<file path="config.mk">
export PLATFORM = asap7
export DESIGN_NAME = imem_loader
export DESIGN_NICKNAME = d
export VERILOG_FILES = /design/src/rtl/imem_loader_pkg.sv /design/src/rtl/imem_loader_byte_assembler.sv /design/src/rtl/imem_loader.sv
export SDC_FILE = /design/constraint.sdc
export NUM_CORES = 1
export LEC_CHECK = 0
export BUFFER_PORTS_ARGS = -buffer_cell BUFx2_ASAP7_75t_R
export CAP_MARGIN = 5
export CORE_ASPECT_RATIO = 1.4
export CORE_MARGIN = 1.2
export CORE_UTILIZATION = 50
export CORNER = TC
export DETAILED_ROUTE_END_ITERATION = 7
export GPL_TIMING_DRIVEN = 0
export PLACE_DENSITY = 0.76
export SLEW_MARGIN = 20
export SYNTH_ARGS = -nofsm -noshare
export SYNTH_HDL_FRONTEND = slang
export SYNTH_SLANG_ARGS = --single-unit
</file>
<file path="constraint.sdc">
# times in ps, capacitances in fF
create_clock -name i_clk -period 235 [get_ports i_clk]
set_input_delay 23.5 -clock i_clk [delete_from_list [all_inputs] [get_ports i_clk]]
set_output_delay 23.5 -clock i_clk [all_outputs]
set_load 1 [all_outputs]
</file>
<file path="src/rtl/imem_loader_pkg.sv">
// Shared state encoding and constants for the instruction-memory loader.
// Optional byte-checksum stage is enabled by IMEM_LOADER_CHECKSUM_EN.
package imem_loader_pkg;

   typedef enum logic [1:0] {
      ST_IDLE  = 2'd0,
      ST_LOAD  = 2'd1,
      ST_CHECK = 2'd2,
      ST_DONE  = 2'd3
   } state_t;

   localparam int          BYTES_PER_WORD = 4;
   localparam logic [31:0] HALT_WORD_DEF  = 32'hFFFF_FFFF;

endpackage

</file>
<file path="src/rtl/imem_loader_byte_assembler.sv">
// Big-endian byte-to-word assembler; o_word_valid flags the edge
// on which the 4th byte is accepted, with the full word on o_word.
module byte_assembler
   import imem_loader_pkg::*;
(
   input  logic        i_clk,
   input  logic        i_rst,
   input  logic        i_clear,
   input  logic [7:0]  i_byte,
   input  logic        i_strobe,
   output logic [31:0] o_word,
   output logic        o_word_valid
);

   localparam logic [1:0] LAST_IDX = 2'(BYTES_PER_WORD - 1);

   logic [1:0]  r_idx;
   logic [23:0] r_acc;

   always_ff @(posedge i_clk) begin
      if (i_rst || i_clear) begin
         r_idx <= '0;
         r_acc <= '0;
      end else if (i_strobe) begin
         r_idx <= r_idx + 2'd1;
         case (r_idx)
            2'd0:    r_acc[23:16] <= i_byte;
            2'd1:    r_acc[15:8]  <= i_byte;
            2'd2:    r_acc[7:0]   <= i_byte;
            default: r_acc        <= r_acc;
         endcase
      end
   end

   // Last byte bypasses the register so the word is ready on its edge.
   assign o_word       = {r_acc, i_byte};
   assign o_word_valid = i_strobe && (r_idx == LAST_IDX);

endmodule

</file>
<file path="src/rtl/imem_loader.sv">
// Byte-stream program loader driving the instruction-memory write port.
// Define IMEM_LOADER_CHECKSUM_EN for the trailing XOR checksum stage.
module imem_loader
   import imem_loader_pkg::*;
#(
   parameter int          ADDR_W    = 8,
   parameter logic [31:0] HALT_WORD = HALT_WORD_DEF
) (
   input  logic              i_clk,
   input  logic              i_rst,
   input  logic              i_start,
   input  logic [7:0]        i_in_byte,
   input  logic              i_in_valid,
   output logic              o_in_ready,
   output logic              o_mem_we,
   output logic [ADDR_W-1:0] o_mem_addr,
   output logic [31:0]       o_mem_wdata,
   output logic [ADDR_W:0]   o_word_count,
   output logic              o_cpu_run,
   output logic              o_done,
   output logic              o_overflow
`ifdef IMEM_LOADER_CHECKSUM_EN
   ,
   output logic              o_chk_err
`endif
);

   localparam logic [ADDR_W:0] LAST_CNT = (ADDR_W+1)'((1 << ADDR_W) - 1);

   state_t            r_state;
   state_t            w_state_nxt;
   logic              w_enter_done;
   logic              w_run_ok;
   logic              w_start_load;
   logic              w_strobe;
   logic              w_wr;
   logic              w_word_valid;
   logic [31:0]       w_word;

   logic              r_we;
   logic [ADDR_W-1:0] r_addr;
   logic [31:0]       r_wdata;
   logic [ADDR_W:0]   r_cnt;
   logic              r_cpu_run;
   logic              r_ovf;
   logic              r_term_halt;
   logic              r_term_ovf;
`ifdef IMEM_LOADER_CHECKSUM_EN
   logic [7:0]        r_xor;
   logic              r_chk_err;
`endif

   assign w_strobe     = i_in_valid && (r_state == ST_LOAD);
   assign w_start_load = i_start &&
                         ((r_state == ST_IDLE) || (r_state == ST_DONE));
   // Once a terminating word is queued nothing else is written.
   assign w_wr         = w_word_valid && !r_term_halt && !r_term_ovf;

   byte_assembler u_asm (
      .i_clk        (i_clk),
      .i_rst        (i_rst),
      .i_clear      (w_start_load),
      .i_byte       (i_in_byte),
      .i_strobe     (w_strobe),
      .o_word       (w_word),
      .o_word_valid (w_word_valid)
   );

   always_ff @(posedge i_clk) begin
      if (i_rst) begin
         r_state <= ST_IDLE;
      end else begin
         r_state <= w_state_nxt;
      end
   end

   always_comb begin
      w_state_nxt  = r_state;
      w_enter_done = 1'b0;
      w_run_ok     = 1'b1;
      unique case (r_state)
         ST_IDLE: begin
            if (i_start) begin
               w_state_nxt = ST_LOAD;
            end
         end
         ST_LOAD: begin
            if (r_we && r_term_halt) begin
`ifdef IMEM_LOADER_CHECKSUM_EN
               w_state_nxt  = ST_CHECK;
`else
               w_state_nxt  = ST_DONE;
               w_enter_done = 1'b1;
`endif
            end else if (r_we && r_term_ovf) begin
               w_state_nxt  = ST_DONE;
               w_enter_done = 1'b1;
            end
         end
`ifdef IMEM_LOADER_CHECKSUM_EN
         ST_CHECK: begin
            if (i_in_valid) begin
               w_state_nxt  = ST_DONE;
               w_enter_done = 1'b1;
               w_run_ok     = (i_in_byte == r_xor);
            end
         end
`endif
         ST_DONE: begin
            if (i_start) begin
               w_state_nxt = ST_LOAD;
            end
         end
         default: begin
            w_state_nxt = ST_IDLE;
         end
      endcase
   end

   always_ff @(posedge i_clk) begin
      if (i_rst) begin
         r_we        <= 1'b0;
         r_addr      <= '0;
         r_wdata     <= '0;
         r_cnt       <= '0;
         r_cpu_run   <= 1'b0;
         r_ovf       <= 1'b0;
         r_term_halt <= 1'b0;
         r_term_ovf  <= 1'b0;
`ifdef IMEM_LOADER_CHECKSUM_EN
         r_xor       <= '0;
         r_chk_err   <= 1'b0;
`endif
      end else begin
         r_we <= w_wr;
         if (w_wr) begin
            r_wdata <= w_word;
            r_addr  <= r_cnt[ADDR_W-1:0];
            if (w_word == HALT_WORD) begin
               r_term_halt <= 1'b1;
            end else if (r_cnt == LAST_CNT) begin
               r_term_ovf  <= 1'b1;
            end
         end
         if (r_we) begin
            r_cnt <= r_cnt + 1'b1;
         end
         if (r_we && (r_term_halt || r_term_ovf)) begin
            r_term_halt <= 1'b0;
            r_term_ovf  <= 1'b0;
         end
         if (w_enter_done) begin
            r_cpu_run <= w_run_ok;
            r_ovf     <= r_term_ovf;
         end
`ifdef IMEM_LOADER_CHECKSUM_EN
         if (w_strobe) begin
            r_xor <= r_xor ^ i_in_byte;
         end
         if (w_enter_done) begin
            r_chk_err <= !w_run_ok;
         end
`endif
         if (w_start_load) begin
            r_cnt       <= '0;
            r_cpu_run   <= 1'b0;
            r_ovf       <= 1'b0;
            r_term_halt <= 1'b0;
            r_term_ovf  <= 1'b0;
`ifdef IMEM_LOADER_CHECKSUM_EN
            r_xor       <= '0;
            r_chk_err   <= 1'b0;
`endif
         end
      end
   end

   assign o_in_ready   = (r_state == ST_LOAD) || (r_state == ST_CHECK);
   assign o_mem_we     = r_we;
   assign o_mem_addr   = r_addr;
   assign o_mem_wdata  = r_wdata;
   assign o_word_count = r_cnt;
   assign o_cpu_run    = r_cpu_run;
   assign o_done       = (r_state == ST_DONE);
   assign o_overflow   = r_ovf;
`ifdef IMEM_LOADER_CHECKSUM_EN
   assign o_chk_err    = r_chk_err;
`endif

endmodule

</file>
# Word level (Yosys, flattened, before mapping)
# Cells that the tools add are included.
totals:
  n_memories: 0
  reg_bits: 82
  latchBits: 0
  mem_bits_rw: 0
  mem_bits_ro: 0
classes:
  shift: 0
  order_cmp: 0
  div: 0
  reduce_logical: 25
  multipliers: 0
  add_sub_neg: 2
  n_bitwise: 1
  eq_ne: 10
  muxes: 7
ops:
  columns: ["op", "count"]
  rows:
  - ["$eq A32 B32 Y1 const B", 1]
  - ["$reduce_and A2 Y1", 5]
  - ["$add A9 B1 Y9 const B", 1]
  - ["$eq A9 B8 Y1 const B", 1]
  - ["$eq A2 B2 Y1 const B", 4]
  - ["$logic_and A1 B1 Y1", 8]
  - ["$mux W2", 3]
  - ["$eq A2 B1 Y1 const B", 2]
  - ["$logic_not A2 Y1", 2]
  - ["$logic_or A1 B1 Y1", 4]
  - ["$pmux W2 S2", 1]
  - ["$reduce_or A2 Y1", 2]
  - ["$mux W1", 3]
  - ["$ne A3 B1 Y1 const B", 1]
  - ["$reduce_and A3 Y1", 1]
  - ["$reduce_or A3 Y1", 1]
  - ["$add A2 B1 Y2 const B", 1]
  - ["$logic_not A1 Y1", 2]
  - ["$ne A2 B1 Y1 const B", 1]
  - ["$not A1 Y1", 1]

# Depth between registers and ports, before layout
logic_depth:
  depth_word: 6
  ltp_mapped: 6

# Modules after synthesis
# From an unflattened synthesis, not the netlist that was laid out.
hier_totals:
  hier_cells: 391
  area_unflattened_um2: 50.272
modules_own_cells:
  columns: ["mod", "area_each_um2", "cells_each", "seq_area_each_um2", "instances"]
  rows:
  - ["imem_loader", 34.073, 266, 16.330, 1]
  - ["byte_assembler", 16.198, 125, 7.582, 1]

# Worst setup path before layout
# OpenSTA, ideal clock, no wires.
synth_timing:
  path_kind: "register to register"
  from: "reg r_we, in the netlist o_mem_we"
  to: "reg r_cnt[7], in the netlist o_word_count[7]"
  period_less_slack_ps: 247.5
  path_buffers: 0
  setup_slack_ps: -12.5
  t_arrival_ps: 227.4
  setup_ps: 20.2
  t_required_ps: 214.8
  path_stages_with_launch: 6
  path_cell_list: "DFFHQNx1 OR4x1 OR2x2 OR3x1 OAI21x1 AND3x2"
synth_rtl:
  columns: ["element", "line_no", "source"]
  rows:
  - ["from (decl)", "imem_loader.sv:40", "logic r_we;"]
  - ["from (signal assigned)", "imem_loader.sv:135", "r_we <= w_wr;"]
  - ["to (signal assigned)", "imem_loader.sv:146", "r_cnt <= r_cnt + 1'b1;"]
  - ["to (decl)", "imem_loader.sv:43", "logic [ADDR_W:0] r_cnt;"]

# Worst setup path in the final report
layout_timing:
  from: "reg r_state[0]"
  to: "reg r_term_ovf"
layout_via:
  elab_chain_len: 6
layout_rtl:
  columns: ["element", "line_no", "source"]
  rows:
  - ["from (decl)", "imem_loader.sv:30", "state_t r_state;"]
  - ["from (signal assigned)", "imem_loader.sv:73", "r_state <= w_state_nxt;"]
  - ["$eq A2 B1 Y1", "imem_loader.sv:53", "assign w_strobe = i_in_valid && (r_state == ST_LOAD);"]
  - ["$logic_and A1 B1 Y1", "imem_loader.sv:53", null]
  - ["$logic_and A1 B1 Y1", "imem_loader_byte_assembler.sv:37", "assign o_word_valid = i_strobe && (r_idx == LAST_IDX);"]
  - ["$logic_and A1 B1 Y1 (2 in series)", "imem_loader.sv:57", "assign w_wr = w_word_valid && !r_term_halt && !r_term_ovf;"]
  - ["$reduce_and A3 Y1 (no source line)", null, null]
  - ["to (signal assigned)", "imem_loader.sv:129", "r_term_ovf <= 1'b0;"]
  - ["to (signal assigned)", "imem_loader.sv:142", "r_term_ovf <= 1'b1;"]
  - ["to (signal assigned)", "imem_loader.sv:150", "r_term_ovf <= 1'b0;"]
  - ["to (decl)", "imem_loader.sv:47", "logic r_term_ovf;"]
# Several ways; a longest one is shown, not always the timed one.
# A chain may end at the register's enable or synchronous reset.

==> impl_metrics.py <==
metrics = {
    "timing": {
        "fin_crit_sh_pct": 103,
        "setup_slack_ps": -6.05,
        "worst_pin_slew_ps": 62.3,
        "clock_skew_ps": 3.84,
        "maxSlewHeadroom_pct": 80.5,
        "period_needed_ps": 241,
        "grt_setup_unrepaired": "true",
        "setup_viol": 3,
        "maxSlewViolCount": 0,
        "max_freq_mhz": 4150,
        "hold_viol": 0,
    },
    "route": {
        "firstDrtPassIters": 4,
        "wl_per_cell_um": 1.84,
        "routed_wl_um": 1070,
        "wl_m4_um": 83,
        "m3_length_um": 540,
        "vias": 3786,
        "drtIter0Drc": 75,
        "drt-m2-wl_um": 393,
        "route.detailed.drc": 0,
        "ant_nets": 0,
        "via_per_inst": 6.53,
    },
    "cells_and_area": {
        "antenna_cells": 0,
        "syn2layout_area_growth_pct": 23.4,
        "fin_nets": 502,
        "fin_util_pct": 63.2,
        "layout_commonest_cell": "BUFx2",
        "fillers": 524,
        "most-common-layout-cells": "BUFx2 (87), INVx1 (81), DFFHQNx1 (81)",
        "fin_area_sq_um": 61.4,
        "instances_no_fill": 580,
        "drive_gt1_share_pct": 44.3,
    },
    "power_and_ir_drop": {
        "powerDensity_nw_per_um2": 11500,
        "p_leak_nw": 65.4,
        "irDropWorstVdd_mv": 4.40,
    },
    "clocking": {
        "cts_tree": "done",
        "cts_buffers": 9,
        "clkSinkCount": 82,
        "cts.clk_slew.worst_paths_ps": 25,
        "cts.htree.levels": 3,
        "root_buffer": "BUFx4",
        "cts_buffer_depth": 2,
        "clk_latency_ps": 64,
    },
    "global_routing": {
        "grt.overflow.total": 0,
        "grt_pass1_vias": 3625,
        "grt_first_pass_wirelength_um": 1700,
        "grt_usage_pct": 8.56,
        "grt_max_degree": 13,
    },
    "floorplanning": {
        "dieWidth_um": 10.8,
        "ioPinCount": 66,
        "dieArea_sq_um": 154,
        "rows": 43,
        "core_sq_um": 97.2,
        "start_util_pct": 51.2,
        "die_h_um": 14.2,
    },
    "synthesis": {
        "synth-compound-area-share_pct": 29.3,
        "ys_ff_latch": 82,
        "syn_nets": 401,
        "ys_warn_count": 1,
        "syn_area_sq_um": 49.8,
        "synth_cell_types": 28,
        "synth_top_area_cell": "DFFHQNx1",
        "synth-xor-area-share_pct": 1.32,
        "synth_comb_area_leader": "compound AO/OA/AOI/OAI gates",
        "synth.top_cell.area_share_pct": 48.1,
        "synth-simple-area-share_pct": 9.90,
        "synthAdderAreaFrac_pct": 0,
        "syn-instance-count": 389,
        "avgSynthCellArea_sq_um": 0.128,
        "synth-seq-area-share_pct": 48.1,
        "netlist_top_cells_area": "DFFHQNx1 (48%), OA211x2 (15%), AO21x1 (12%)",
    },
    "place": {
        "numPortBuffers": 65,
        "gp_congestion": 0.520,
        "post-place-ws_ps": -21.9,
        "post-dp-hpwl_um": 781,
        "dp.cells": 540,
        "place_area_sq_um": 57.1,
    },
    "status": {
        "outcome": "finished with violations",
        "failed_checks": "setup timing",
    },
    "worst_setup_path": {
        "cp_max_fo": 8,
        "endpoint_kind": "flip-flop",
        "worstSetupPathType": "reg -> reg",
        "required_ps": 287,
        "path_cells": "INVx2 -> AND4x1 -> BUFx6f -> AND4x1 -> OA31x2 -> OA211x2",
        "crit_top_cell": "AND4x1",
        "start_kind": "flip-flop",
        "slowest_stage": "DFFHQNx1",
        "max_stage_delay_ps": 68,
        "crit_arrival_ps": 293,
    },
    "hold_path": {
        "hold_class": "in -> reg",
    },
    "run": {
        "drv_cap": 0,
    },
}
where the power goes:
group | switching (mW) | internal (mW) | leakage (nW)
logic | 0.0219 | 0.0186 | 45.4
registers | 0.00181 | 0.414 | 18.0
clock network | 0.136 | 0.116 | 1.94
total | 0.159 | 0.548 | 65.4
repair_timing:
action	4_1_cts	5_1_grt
endpoints found under the setup margin	71	69
setup buffers	12	2
hold buffers	12	0
hold endpoints to repair	29	0
pin swaps	5	5
resized for setup	4	23
final timing paths:
path	start	to	slack (ps)	cells past startpoint
max reg2reg	r_state[0]	r_term_ovf	-6	6
min reg2reg	o_cpu_run	o_cpu_run	54	1
min	i_in_byte[1]	u_asm.r_acc[1]	15	3
max	r_state[0]	r_term_ovf	-6	6
critical path: cells and delay by family, from the launching register on:
| family | cells | cell delay, ps |
|---|---|---|
| buf+inv | 2 | 41 |
| simple gates | 2 | 65 |
| flops | 1 | 68 |
| compound gates | 2 | 54 |
through the flow:
step	hold slack (ps)	total power [mW]	TNS [ps]
2_1_floorplan	18.2	0.456	-16.2
3_3_place_gp	40.1	0.466	-827
3_5_place_dp	40.3	0.467	-1010
4_1_cts	12.4	0.706	-189
5_1_grt	11.3	0.722	-32.5
6_report	15.0	0.708	-9.65
routing by layer:
layer  GRT usage [%]  share of wire (%)  vias to the layer above
M1                 -                  -                     1513
M2              16.9                 37                     1990
M3              18.7                 51                      231
M4              2.04                7.8                       52
M5              3.89                4.8                        0
M6                 0                  0                        0
M7                 0                  0                        -
cells by family after synthesis:
family	Yosys count
AO/OA/AOI/OAI	141
XOR/XNOR	4
buffers and inverters	110
flip-flops	82
AND/OR/NAND/NOR	52
sequential cells by signal (all words and copies together), names as in the netlist:
name,cells
o_mem_we,1
o_mem_wdata,32
r_term_halt,1
u_asm.r_idx,2
o_overflow,1
r_term_ovf,1
o_cpu_run,1
u_asm.r_acc,24
r_state,2
o_word_count,9
o_mem_addr,8
synthesized netlist by cell type:
master,instances
AND3x2,1
AND2x2,5
DFFHQNx1,82
OA21x2,1
NAND2x1,10
OR2x2,2
AOI21x1,5
OA31x2,1
XNOR2x1,1
NAND2x2,2
INVx1,83
OR5x1,1
NOR2x1,3
BUFx3,1
OA211x2,66
OR3x1,7
OAI21x1,1
AND4x2,1
AO21x1,67
BUFx2,23
OR4x2,1
AND4x1,5
AND3x1,8
INVx2,1
XNOR2x2,2
OR4x1,6
XOR2x2,1
BUFx4f,2
cell type report:
type                    instances  area, sq um  share of cell area, %
multi-input cells             197         20.3                   33.0
flip-flops and latches         82         23.9                   39.0
clock buffers                  14         1.55                   2.52
well taps                      86         2.51                   4.09
plain buffers                  26         2.55                   4.16
clock inverters                 1       0.0729                  0.119
repair buffers                 90         6.78                   11.0
inverters                      84         3.72                   6.06
(Power assumes the default switching activity.)
